[config.mk]
export PLATFORM = asap7
export DESIGN_NAME = bcd_calc_sequencer
export DESIGN_NICKNAME = d
export VERILOG_FILES = /design/src/rtl/bcd_calc_sequencer.sv
export SDC_FILE = /design/constraint.sdc
export NUM_CORES = 1
export LEC_CHECK = 0
export BUFFER_PORTS_ARGS = -buffer_cell BUFx2_ASAP7_75t_R
export CAP_MARGIN = 40
export CELL_PAD_IN_SITES_DETAIL_PLACEMENT = 0
export CELL_PAD_IN_SITES_GLOBAL_PLACEMENT = 1
export CORE_MARGIN = 1.5
export CORE_UTILIZATION = 39
export CORNER = TC
export CTS_BUF_LIST = BUFx2_ASAP7_75t_R BUFx4_ASAP7_75t_R BUFx8_ASAP7_75t_R
export DETAILED_ROUTE_END_ITERATION = 7
export GPL_TIMING_DRIVEN = 0
export PLACE_DENSITY = 0.89
export SYNTH_ARGS = -nofsm -noshare
export SYNTH_HDL_FRONTEND = slang
export SYNTH_SLANG_ARGS = --single-unit
[constraint.sdc]
# times in ps, capacitances in fF
create_clock -name clk -period 210 [get_ports clk]
set_input_delay 52.5 -clock clk [delete_from_list [all_inputs] [get_ports clk]]
set_output_delay 52.5 -clock clk [all_outputs]
set_load 5 [all_outputs]
[src/rtl/bcd_calc_sequencer.sv]
// Key-entry sequencer for a 2-digit BCD add/sub calculator driving an external datapath.
// Optional macro ACCUM_CHAIN_EN: an operator key in DONE chains the result into operand A.
//
// state   | meaning
// --------+-----------------------------------------------------------
// ENTER_A | collecting digits into operand A
// ENTER_B | operator latched, collecting digits into operand B
// WAIT    | operands held on the datapath, settle counter running
// DONE    | result registered and valid
// ERR     | datapath flagged overflow/underflow, result forced to zero
module bcd_calc_sequencer #(
  parameter int SETTLE_CYCLES = 2
) (
  input  logic       clk,
  input  logic       rst,
  input  logic [3:0] digit_in,
  input  logic       digit_valid,
  input  logic       op_in,
  input  logic       op_valid,
  input  logic       eq_valid,
  input  logic       clr,
  output logic [7:0] dp_a,
  output logic [7:0] dp_b,
  output logic       dp_op,
  input  logic [7:0] dp_result,
  input  logic       dp_flag,
  output logic [7:0] result,
  output logic       result_valid,
  output logic       err,
  output logic       busy,
  output logic [2:0] state
);

  typedef enum logic [2:0] {
    ENTER_A = 3'd0,
    ENTER_B = 3'd1,
    WAIT    = 3'd2,
    DONE    = 3'd3,
    ERR     = 3'd4
  } state_t;

  state_t      state_q, state_d;
  logic [7:0]  a_q, a_d;
  logic [7:0]  b_q, b_d;
  logic        op_q, op_d;
  logic [7:0]  result_q, result_d;
  logic        result_valid_q, result_valid_d;
  logic        err_q, err_d;
  logic        busy_q, busy_d;
  logic [3:0]  cnt_q, cnt_d;
  logic        digit_ok;

  assign digit_ok = digit_valid && (digit_in <= 4'd9);

  always_ff @(posedge clk or posedge rst) begin
    if (rst) begin
      state_q        <= ENTER_A;
      a_q            <= 8'h00;
      b_q            <= 8'h00;
      op_q           <= 1'b0;
      result_q       <= 8'h00;
      result_valid_q <= 1'b0;
      err_q          <= 1'b0;
      busy_q         <= 1'b0;
      cnt_q          <= 4'd0;
    end else begin
      state_q        <= state_d;
      a_q            <= a_d;
      b_q            <= b_d;
      op_q           <= op_d;
      result_q       <= result_d;
      result_valid_q <= result_valid_d;
      err_q          <= err_d;
      busy_q         <= busy_d;
      cnt_q          <= cnt_d;
    end
  end

  // Strobes are resolved strictly by priority: the highest asserted one owns the cycle,
  // even if that state ignores it.
  always_comb begin
    state_d  = state_q;
    a_d      = a_q;
    b_d      = b_q;
    op_d     = op_q;
    result_d = result_q;
    cnt_d    = cnt_q;
    if (clr) begin
      state_d  = ENTER_A;
      a_d      = 8'h00;
      b_d      = 8'h00;
      op_d     = 1'b0;
      result_d = 8'h00;
      cnt_d    = 4'd0;
    end else begin
      case (state_q)
        ENTER_A: begin
          if (eq_valid) begin
            state_d = ENTER_A;
          end else if (op_valid) begin
            op_d    = op_in;
            b_d     = 8'h00;
            state_d = ENTER_B;
          end else if (digit_ok) begin
            a_d = {a_q[3:0], digit_in};
          end
        end
        ENTER_B: begin
          if (eq_valid) begin
            cnt_d   = 4'(SETTLE_CYCLES);
            state_d = WAIT;
          end else if (op_valid) begin
            op_d = op_in;
          end else if (digit_ok) begin
            b_d = {b_q[3:0], digit_in};
          end
        end
        WAIT: begin
          if (cnt_q == 4'd0) begin
            if (dp_flag) begin
              result_d = 8'h00;
              state_d  = ERR;
            end else begin
              result_d = dp_result;
              state_d  = DONE;
            end
          end else begin
            cnt_d = cnt_q - 4'd1;
          end
        end
        DONE, ERR: begin
          if (eq_valid) begin
            state_d = state_q;
          end else if (op_valid) begin
`ifdef ACCUM_CHAIN_EN
            if (state_q == DONE) begin
              a_d     = result_q;
              op_d    = op_in;
              b_d     = 8'h00;
              state_d = ENTER_B;
            end
`else
            state_d = state_q;
`endif
          end else if (digit_ok) begin
            a_d      = {4'h0, digit_in};
            b_d      = 8'h00;
            result_d = 8'h00;
            state_d  = ENTER_A;
          end
        end
        default: state_d = ENTER_A;
      endcase
    end
    result_valid_d = (state_d == DONE);
    err_d          = (state_d == ERR);
    busy_d         = (state_d == WAIT);
  end

  always_comb begin
    dp_a         = a_q;
    dp_b         = b_q;
    dp_op        = op_q;
    result       = result_q;
    result_valid = result_valid_q;
    err          = err_q;
    busy         = busy_q;
    state        = state_q;
  end

endmodule

==> run metrics, run 1 <==
Ports=51; first-pass GRT wire length=1.015 mm; RSZ-0062 raised after global routing=yes; clock sink total=34; routed len/inst=1.622 um; DRC Markers=0; Critical Path Most Common Cell=BUFx6f; Crit. End Element=output port; mapped cell area=27.41 um^2; setup slack at placement=-47.17 ps; IO buf count=50; FP Rows=30; Sw Ratio=37.63%; Global Route Usage Sum=6.237%; startpoint types=register; Pwr Density=7755 nW/um^2; FF+latch count, synth=34; Layout Cells excl Fill=392; worst setup margin=-34.30 ps; crit-path cells=BUFx12, INVx8, BUFx6f, BUFx6f; worst hold path class=primary input to async pin; Starting Density=40.43%; Longest Clk Path Bufs=2; nets=351; Die Width=11.38 um; Final min period=244.3 ps; dpl hpwl=460.4 um; WS Path Type=register to output port; vias in the first global route=2,181; Max H-tree Level=2; max-cap viol count=0; cell at the slowest stage of the critical path=DFFASRHQNx1; Leak Pwr=40.08 nW; largest net degree at the start of global routing=14; Layout area overhead=46.39%; Peak VDD IR=0.002135 V; FF+latch area=12.89 um^2; final worst-path cycle share=116.3%; highest clock rate=4093 MHz; Max FO, Critical Path=4; sw power=0.1171 mW; vias per cell=5.870; Seq pwr share=36.5%; outcome=complete, but fails checks; die area=129.6 um^2; CTS tree=done; global placement routability congestion=0.5167; n_diodes=0; initial drt markers=78; skew final=4.828 ps; Yosys top cell by area=DFFASRHQNx1; Antenna Nets Post-Route=0; CP Buf/Inv Count=4; worst-skew pair later-pin latency=52 ps; DRT Pass-1 Iters=3; violated checks=setup timing; Placeable Area=67.80 um^2; CTS Buf Count=5; Worst-path clk slew=33 ps; Distinct cells, synth=34; hold_buf cts=0; Comb pwr share=27.7%; main area contributors after synthesis=DFFASRHQNx1 (47%), INVx1 (6.1%), OAI21x1 (4.7%), NOR2x1 (4.5%), AO21x1 (4.1%); Fill cells=383; headroom to the max-slew limit=64.31%; Max stage delay on crit path=66 ps; Arr. time, crit path=192 ps; placed insts=344; multi-input logic area=11.71 um^2; Synth Warn #=1; fraction of layout cells with a size suffix above 1=43.37%; via count=2,301; Clk pwr share=35.8%; Max Slew Vio Count=0; CP delay by family, top=buffers and inverters; Synth Instances=199; share of the synthesized area in the top cell type=47.02%; fin util=59.18%; CP Data Required Time=158 ps; count of final hold-check violations=0; Die Y=11.38 um; Syn Area/Cell=0.1377 um^2; CTS root buf=BUFx2; global route overflow=0; final setup fails=42; Seq/Total Area, Yosys=47.02%; Internal Power=0.1940 mW; measured slew at the worst slew-check pin=114.2 ps; total wire length=636 um
==> stage by stage <==
step,hold slack [ps],total power [mW],setup TNS (ps),cell area (um^2)
2_1_floorplan,54.76,0.1694,-853.7,29.00
3_3_place_gp,56.46,0.1867,-1008,34.39
3_5_place_dp,56.83,0.1889,-1082,34.69
4_1_cts,19.47,0.3101,-991.2,39.31
5_1_grt,19.12,0.3216,-1325,40.12
6_report,19.77,0.3112,-995.8,40.12
==> power by group through the flow <==
stage | combinational (mW) | sequential [mW] | clock [mW]
global placement | 0.0684 | 0.118 | 0
detailed placement | 0.0704 | 0.118 | 0
floorplan | 0.0513 | 0.118 | 0
finish | 0.0861 | 0.114 | 0.111
CTS | 0.0837 | 0.114 | 0.113
global route | 0.0903 | 0.114 | 0.117
==> area by class of cell <==
cell class,count,share of cell area (%)
tie,34,3.706
multi-input combinational,113,29.18
tap,60,4.360
timing repair buffer,93,21.11
sequential,34,32.12
inverter,41,5.051
clock inverter,1,0.1453
buffer,9,2.798
clock buffer,7,1.526
==> per-layer routing <==
metal	wire length, um	part of all wire (%)	track usage [%]	up-vias
M7	0	0	0	-
M6	0	0	0	0
M5	45	7.1	3.248	0
M4	46	7.2	2.032	40
M3	311	49	12.26	124
M2	233	37	13.03	1240
M1	-	-	-	897
==> what timing repair did <==
action,CTS,global route
pin swaps,14,5
setup buffers,31,8
cloned,2,0
endpoints found under the setup margin,62,63
resized for setup,51,3
hold endpoints to repair,0,0
==> path summary, 6_finish.rpt <==
kind,cells past startpoint,slack (ps),start,endpoint
worst max-delay path,4,-34,err,state[2]
worst min-delay path,2,20,rst,result[0]
worst max register to register,6,-33,err,cnt_q[2]
worst min register to register,2,68,dp_b[6],dp_b[6]
max in group asynchronous,4,89,rst,dp_b[0]
min in group clk,2,27,op_in,dp_op
==> kinds of logic after synthesis <==
| logic type | after synthesis | synth area share (%) |
|---|---|---|
| and+or+nand+nor | 64 | 22.55 |
| buffers and inverters | 51 | 10.90 |
| AOI/OAI and AO/OA | 49 | 19.36 |
| DFF | 34 | 47.02 |
| other | 1 | 0.1596 |
==> synthesized netlist by cell type <==
library cell	n
OA21x2	3
OR3x1	7
OAI21x1	11
AO21x2	9
OR2x2	1
BUFx12f	1
OA211x2	6
OR3x2	1
AO33x2	1
OR4x1	5
AND5x1	8
AND3x2	1
AOI21x1	3
INVx2	1
AOI211x1	1
AO21x1	13
BUFx6f	1
NAND2x2	1
NOR2x1	14
INVx8	1
NAND2x1	8
NOR2x2	1
AND3x1	10
NAND3x1	1
TIEHIx1	1
DFFASRHQNx1	34
AND2x2	2
INVx1	38
AOI22x1	1
INVx4	1
BUFx3	3
BUFx2	5
AND4x1	4
OA22x2	1
==> flip-flops by register name (all words and copies together) (netlist names) <==
name / flops
state: 2
err: 1
dp_a: 8
result_valid: 1
dp_op: 1
result: 8
cnt_q: 4
dp_b: 8
busy: 1
==> cells in the final DEF, fill, tap and decap left out, types with 7 or more instances in the layout <==
cell          n
AND3x1       10
AND5x1        8
AO21x1       13
AO21x2        9
BUFx2        32
BUFx3        59
BUFx6f       15
DFFASRHQNx1  34
INVx1        35
NAND2x1       7
NOR2x1       14
OAI21x1      11
OR3x1         7
TIEHIx1      34
Power figures use the tool's default switching activity.
==> run 2: changes to the inputs <==
--- a/config.mk
+++ b/config.mk
@@ -15,7 +15,7 @@
 export CTS_BUF_LIST = BUFx2_ASAP7_75t_R BUFx4_ASAP7_75t_R BUFx8_ASAP7_75t_R
 export DETAILED_ROUTE_END_ITERATION = 7
 export GPL_TIMING_DRIVEN = 0
-export PLACE_DENSITY = 0.89
+export PLACE_DENSITY = 0.74
 export SYNTH_ARGS = -nofsm -noshare
 export SYNTH_HDL_FRONTEND = slang
 export SYNTH_SLANG_ARGS = --single-unit
==> run metrics, run 2 (same netlist as run 1, synthesis figures left out) <==
outcome=complete, but fails checks (unchanged); violated checks=setup timing (unchanged); Placeable Area=67.80 um^2 (unchanged); cell at the slowest stage of the critical path=DFFASRHQNx1 (unchanged); Leak Pwr=43.16 nW (was 40.08 nW); Pwr Density=8110 nW/um^2 (was 7755 nW/um^2); hold_buf cts=0 (unchanged); Global Route Usage Sum=5.954% (was 6.237%); multi-input logic area=11.82 um^2 (was 11.71 um^2); Die Width=11.38 um (unchanged); global placement routability congestion=0.5161 (was 0.5167); setup slack at placement=-46.49 ps (was -47.17 ps); CP Data Required Time=243 ps (was 158 ps); Max H-tree Level=2 (unchanged); Final min period=243.8 ps (was 244.3 ps); CP delay by family, top=simple AND/OR/NAND/NOR gates (was buffers and inverters); first-pass GRT wire length=963 um (was 1.015 mm); worst setup margin=-33.80 ps (was -34.30 ps); headroom to the max-slew limit=80.91% (was 64.31%); highest clock rate=4102 MHz (was 4093 MHz); crit-path cells=BUFx12, INVx8, OR3x2, AO21x2, OR4x1, OAI21x1 (was BUFx12, INVx8, BUFx6f, BUFx6f); final worst-path cycle share=116.1% (was 116.3%); Ports=51 (unchanged); routed len/inst=1.562 um (was 1.622 um); skew final=4.955 ps (was 4.828 ps); Max stage delay on crit path=63 ps (was 66 ps); FP Rows=30 (unchanged); most frequent cells in the layout=BUFx3 (72), INVx1 (35), DFFASRHQNx1 (34), TIEHIx1 (34), BUFx2 (27) (was BUFx3 (59), INVx1 (35), DFFASRHQNx1 (34), TIEHIx1 (34), BUFx2 (32)); clock sink total=34 (unchanged); WS Path Type=register to register (was register to output port); CP Buf/Inv Count=2 (was 4); FF+latch area=12.89 um^2 (unchanged); R2R depth=6 (unchanged); most common cell after layout, fill and taps aside=BUFx3 (unchanged); WL M3=297 um (was 311 um); startpoint types=register (unchanged); Arr. time, crit path=277 ps (was 192 ps); CTS root buf=BUFx2 (unchanged); vias per cell=5.741 (was 5.870); Layout area overhead=51.44% (was 46.39%); n_diodes=0 (unchanged); CTS tree=done (unchanged); vias in the first global route=2,100 (was 2,181); Sw Ratio=33.99% (was 37.63%); nets=361 (was 351); total wire length=628 um (was 636 um); Antenna Nets Post-Route=0 (unchanged); Peak VDD IR=0.002694 V (was 0.002135 V); worst hold path class=primary input to async pin (unchanged); dpl hpwl=453.3 um (was 460.4 um); Internal Power=0.2222 mW (was 0.1940 mW); initial drt markers=86 (was 78); Starting Density=40.43% (unchanged); RSZ-0062 raised after global routing=yes (unchanged); final setup fails=43 (was 42); CTS Buf Count=5 (unchanged); Fill cells=391 (was 383); Max Slew Vio Count=0 (unchanged); max-cap viol count=0 (unchanged); via count=2,308 (was 2,301); die area=129.6 um^2 (unchanged); fin util=61.23% (was 59.18%); largest net degree at the start of global routing=17 (was 14); DRT Pass-1 Iters=4 (was 3); DRC Markers=0 (unchanged); Longest Clk Path Bufs=2 (unchanged); count of final hold-check violations=0 (unchanged); wire length on M2=239 um (was 233 um); fraction of layout cells with a size suffix above 1=45.61% (was 43.37%); Clk pwr share=39.8% (was 35.8%); Crit. End Element=register (was output port); Seq pwr share=33.8% (was 36.5%); Die Y=11.38 um (unchanged); Worst-path clk slew=30 ps (was 33 ps); Crit path depth=6 (was 4); IO buf count=50 (unchanged); worst-skew pair later-pin latency=52 ps (about the same); Routed M4 length=54 um (was 46 um); global route overflow=0 (unchanged); Max FO, Critical Path=6 (was 4); Comb pwr share=26.4% (was 27.7%); sw power=0.1144 mW (was 0.1171 mW); measured slew at the worst slew-check pin=61.09 ps (was 114.2 ps)
[run 2: cell types whose count changed in the layout (fill, tap and decap cells not counted)]
cell,before,now
BUFx10,0,1
BUFx2,32,27
BUFx3,59,72
BUFx8,1,3
INVx2,4,3
NAND2x1,7,6
NAND2x2,2,3
NOR2x1,14,13
NOR2x2,1,2
[run 2: repair_timing]
item                                    4_1_cts  5_1_grt
gates resized for setup                      49       11
endpoints found under the setup margin       62       65
pin swaps                                    14        3
setup buffers                                31       19
cloned                                        0        1
endpoints found under the hold margin         0        0
[run 2: through the flow]
| stage | power, mW | TNS (ps) | hold WS, ps | cells | cell area, um^2 |
|---|---|---|---|---|---|
| floorplan | 0.1694 | -853.7 | 54.76 | 232 | 29.00 |
| global placement | 0.1872 | -1047 | 56.59 | 342 | 34.39 |
| detailed placement | 0.1892 | -1036 | 56.88 | 344 | 34.74 |
| CTS | 0.3318 | -927.0 | 4.425 | 382 | 39.38 |
| global route | 0.3497 | -1329 | 2.663 | 402 | 41.51 |
| finish | 0.3366 | -948.5 | 4.530 | 402 | 41.51 |
[run 2: worst reg2reg max path, stage delays in order (launching register included)]
cell and delay [ps]:
DFFASRHQNx1 63, BUFx12 29, INVx8 8, OR3x2 40, AO21x2 35, OR4x1 40
OAI21x1 10
[run 2: power by group through the flow]
stage                     registers [mW]  logic, mW  clock network (mW)
after detailed placement           0.118     0.0708                   0
after floorplan                    0.118     0.0513                   0
after global routing               0.114     0.0933               0.143
after global placement             0.118     0.0688                   0
after CTS                          0.114     0.0820               0.136
final                              0.114     0.0888               0.134
[run 2: path summary, 6_finish.rpt]
check                           end  startpoint  slack, ps
setup / recovery            dp_a[7]         err        -34
hold / removal              dp_a[4]         rst          5
setup reg to reg            dp_a[7]         err        -34
hold reg to reg             dp_b[0]     dp_b[0]         66
max in group asynchronous  cnt_q[1]         rst        145
min in group clk              dp_op       op_in         26
[run 2: final cells by class]
cell class                      count  area share, %
Buffer                              9          2.845
Clock buffer                        8          2.143
Inverter                           41          4.882
Multi-Input combinational cell    113          28.49
Sequential cell                    34          31.05
Tap cell                           60          4.215
Tie cell                           34          3.583
Timing Repair Buffer              103          22.80
[run 2: metal layers]
layer | track usage, % | up-vias | share of wire, %
M7 | 0 | - | 0
M5 | 2.657 | 0 | 5.7
M4 | 2.286 | 32 | 8.6
M1 | - | 917 | -
M2 | 13.35 | 1230 | 38
M6 | 0 | 0 | 0
M3 | 11.02 | 129 | 47
==> run 3: changes to the inputs <==
--- a/config.mk
+++ b/config.mk
@@ -16,6 +16,8 @@
 export DETAILED_ROUTE_END_ITERATION = 7
 export GPL_TIMING_DRIVEN = 0
 export PLACE_DENSITY = 0.74
+export RECOVER_POWER = 50
+export SETUP_SLACK_MARGIN = 40.0
 export SYNTH_ARGS = -nofsm -noshare
 export SYNTH_HDL_FRONTEND = slang
 export SYNTH_SLANG_ARGS = --single-unit
==> constraint.sdc (replaced) <==
# times in ps, capacitances in fF
create_clock -name clk -period 204 [get_ports clk]
set_input_delay 51 -clock clk [delete_from_list [all_inputs] [get_ports clk]]
set_output_delay 51 -clock clk [all_outputs]
set_load 5 [all_outputs]
==> run metrics, run 3 (same netlist as run 1, synthesis figures left out) <==
outcome=complete, but fails checks (unchanged); violated checks=setup timing (unchanged); Arr. time, crit path=278 ps (was 277 ps); Clk pwr share=39.9% (was 39.8%); Starting Density=40.43% (unchanged); vias in the first global route=2,135 (was 2,100); sw power=0.1179 mW (was 0.1144 mW); Layout Cells excl Fill=400 (was 402); Comb pwr share=26.3% (was 26.4%); Max stage delay on crit path=63 ps (about the same); Die Width=11.38 um (unchanged); Max H-tree Level=2 (unchanged); worst hold path class=primary input to async pin (unchanged); nets=359 (was 361); dpl hpwl=462.2 um (was 453.3 um); WS Path Type=register to register (unchanged); Ports=51 (unchanged); Leak Pwr=42.57 nW (was 43.16 nW); routed len/inst=1.588 um (was 1.562 um); Internal Power=0.2281 mW (was 0.2222 mW); Power Total=0.3461 mW (was 0.3366 mW); final setup fails=59 (was 43); IO buf count=50 (unchanged); largest net degree at the start of global routing=16 (was 17); skew final=3.962 ps (was 4.955 ps); Worst R2R Setup Slack=-40 ps (was -34 ps); global placement routability congestion=0.5017 (was 0.5161); max-cap viol count=0 (unchanged); Seq pwr share=33.8% (about the same); Die Y=11.38 um (unchanged); R2R Path End=dp_a[5] (was dp_a[7]); Antenna Nets Post-Route=0 (unchanged); first-pass GRT wire length=1.013 mm (was 963 um); most common cell after layout, fill and taps aside=BUFx3 (unchanged); cell at the slowest stage of the critical path=DFFASRHQNx1 (unchanged); n_diodes=0 (unchanged); via count=2,308 (unchanged); TNS Setup=-1150 ps (was -948.5 ps); most frequent cells in the layout=BUFx3 (68), INVx1 (35), DFFASRHQNx1 (34), TIEHIx1 (34), BUFx2 (29) (was BUFx3 (72), INVx1 (35), DFFASRHQNx1 (34), TIEHIx1 (34), BUFx2 (27)); wire length on M2=232 um (was 239 um); CTS Buf Count=5 (unchanged); WL M3=305 um (was 297 um); CP Data Required Time=238 ps (was 243 ps); initial drt markers=39 (was 86); Pwr Density=8408 nW/um^2 (was 8110 nW/um^2); Layout area overhead=50.16% (was 51.44%); Max FO, Critical Path=6 (unchanged); CP delay by family, top=simple AND/OR/NAND/NOR gates (unchanged); setup slack at placement=-52.97 ps (was -46.49 ps); highest clock rate=4098 MHz (was 4102 MHz); startpoint types=register (unchanged); CTS root buf=BUFx2 (unchanged); worst setup margin=-40.03 ps (was -33.80 ps); Crit path depth=6 (unchanged); Worst-path clk slew=31 ps (was 30 ps); R2R depth=6 (unchanged); total wire length=635 um (was 628 um); reg2reg start=err (unchanged); Crit. End Element=register (unchanged); placed insts=344 (unchanged); Final min period=244.0 ps (was 243.8 ps); vias per cell=5.770 (was 5.741); crit-path cells=BUFx12, INVx8, OR3x2, AO21x2, OR4x1, OAI21x1 (unchanged); fraction of layout cells with a size suffix above 1=45.00% (was 45.61%); Sw Ratio=34.06% (was 33.99%); die area=129.6 um^2 (unchanged); worst-skew pair later-pin latency=51 ps (was 52 ps); DRC Markers=0 (unchanged); count of final hold-check violations=0 (unchanged); Global Route Usage Sum=6.166% (was 5.954%); Longest Clk Path Bufs=2 (unchanged); measured slew at the worst slew-check pin=70.95 ps (was 61.09 ps); clock sink total=34 (unchanged); Routed M4 length=55 um (was 54 um); global route overflow=0 (unchanged); crit path from=err (unchanged); headroom to the max-slew limit=77.83% (was 80.91%); Fill cells=404 (was 391); CP Buf/Inv Count=2 (unchanged); FP Rows=30 (unchanged); DRT Pass-1 Iters=3 (was 4); Max Slew Vio Count=0 (unchanged); CTS tree=done (unchanged); Placeable Area=67.80 um^2 (unchanged); RSZ-0062 raised after global routing=yes (unchanged); final worst-path cycle share=119.6% (was 116.1%); Peak VDD IR=0.002877 V (was 0.002694 V)
-- run 3: cell types whose count changed in the layout (fill, tap and decap cells not counted), sizes merged --
| cell | before | now |
|---|---|---|
| BUF | 120 | 118 |
-- run 3: area by class of cell --
cell class / count / area (um^2) / share of cell area (%)
Tap cell: 60 / 1.750 / 4.251
Sequential cell: 34 / 12.89 / 31.31
Buffer: 10 / 1.327 / 3.224
Timing Repair Buffer: 100 / 9.083 / 22.07
Inverter: 41 / 2.012 / 4.888
Clock buffer: 8 / 0.8894 / 2.161
Multi-Input combinational cell: 113 / 11.72 / 28.48
Tie cell: 34 / 1.487 / 3.613
-- run 3: worst register-to-register path: cells and delay by family, from the launching register on --
kind / cells / stage delay (ps)
compound gates: 2 / 45
simple gates: 2 / 81
flops: 1 / 63
buf+inv: 2 / 38
-- run 3: worst max path at each step --
stage | endpoint | slack (ps)
after floorplan | result[2] | -43
after global placement | dp_a[4] | -51
after detailed placement | dp_a[4] | -53
after CTS | dp_a[1] | -39
after global routing | dp_a[5] | -45
final | dp_a[5] | -40
-- run 3: power groups by stage --
| stage | Clock (mW) | Sequential [mW] | Combinational, mW |
|---|---|---|---|
| after detailed placement | 0 | 0.122 | 0.0729 |
| after floorplan | 0 | 0.122 | 0.0529 |
| final | 0.138 | 0.117 | 0.0908 |
| after global routing | 0.145 | 0.117 | 0.0953 |
| after CTS | 0.140 | 0.117 | 0.0874 |
| after global placement | 0 | 0.122 | 0.0709 |
-- run 3: metrics by stage --
step	instance area (um^2)	util, %	hold slack [ps]
finish	41.16	60.71	6.562
global route	41.16	60.71	6.166
CTS	39.66	58.49	8.987
detailed placement	34.74	51.25	56.83
global placement	34.39	50.73	56.58
floorplan	29.00	-	54.76
-- run 3: metal layers --
metal	track usage, %	vias to the layer above	part of all wire (%)
M1	-	913	-
M2	13.26	1247	37
M3	11.95	112	48
M4	2.127	36	8.7
M5	2.920	0	6.6
M6	0	0	0
M7	0	-	0
-- run 3: timing repair --
action                     CTS  global route
hold buffers                 0             0
resized for setup           56             5
setup buffers               30            16
pin swaps                   16             8
setup endpoints to repair   65            65
cloned                       1             1
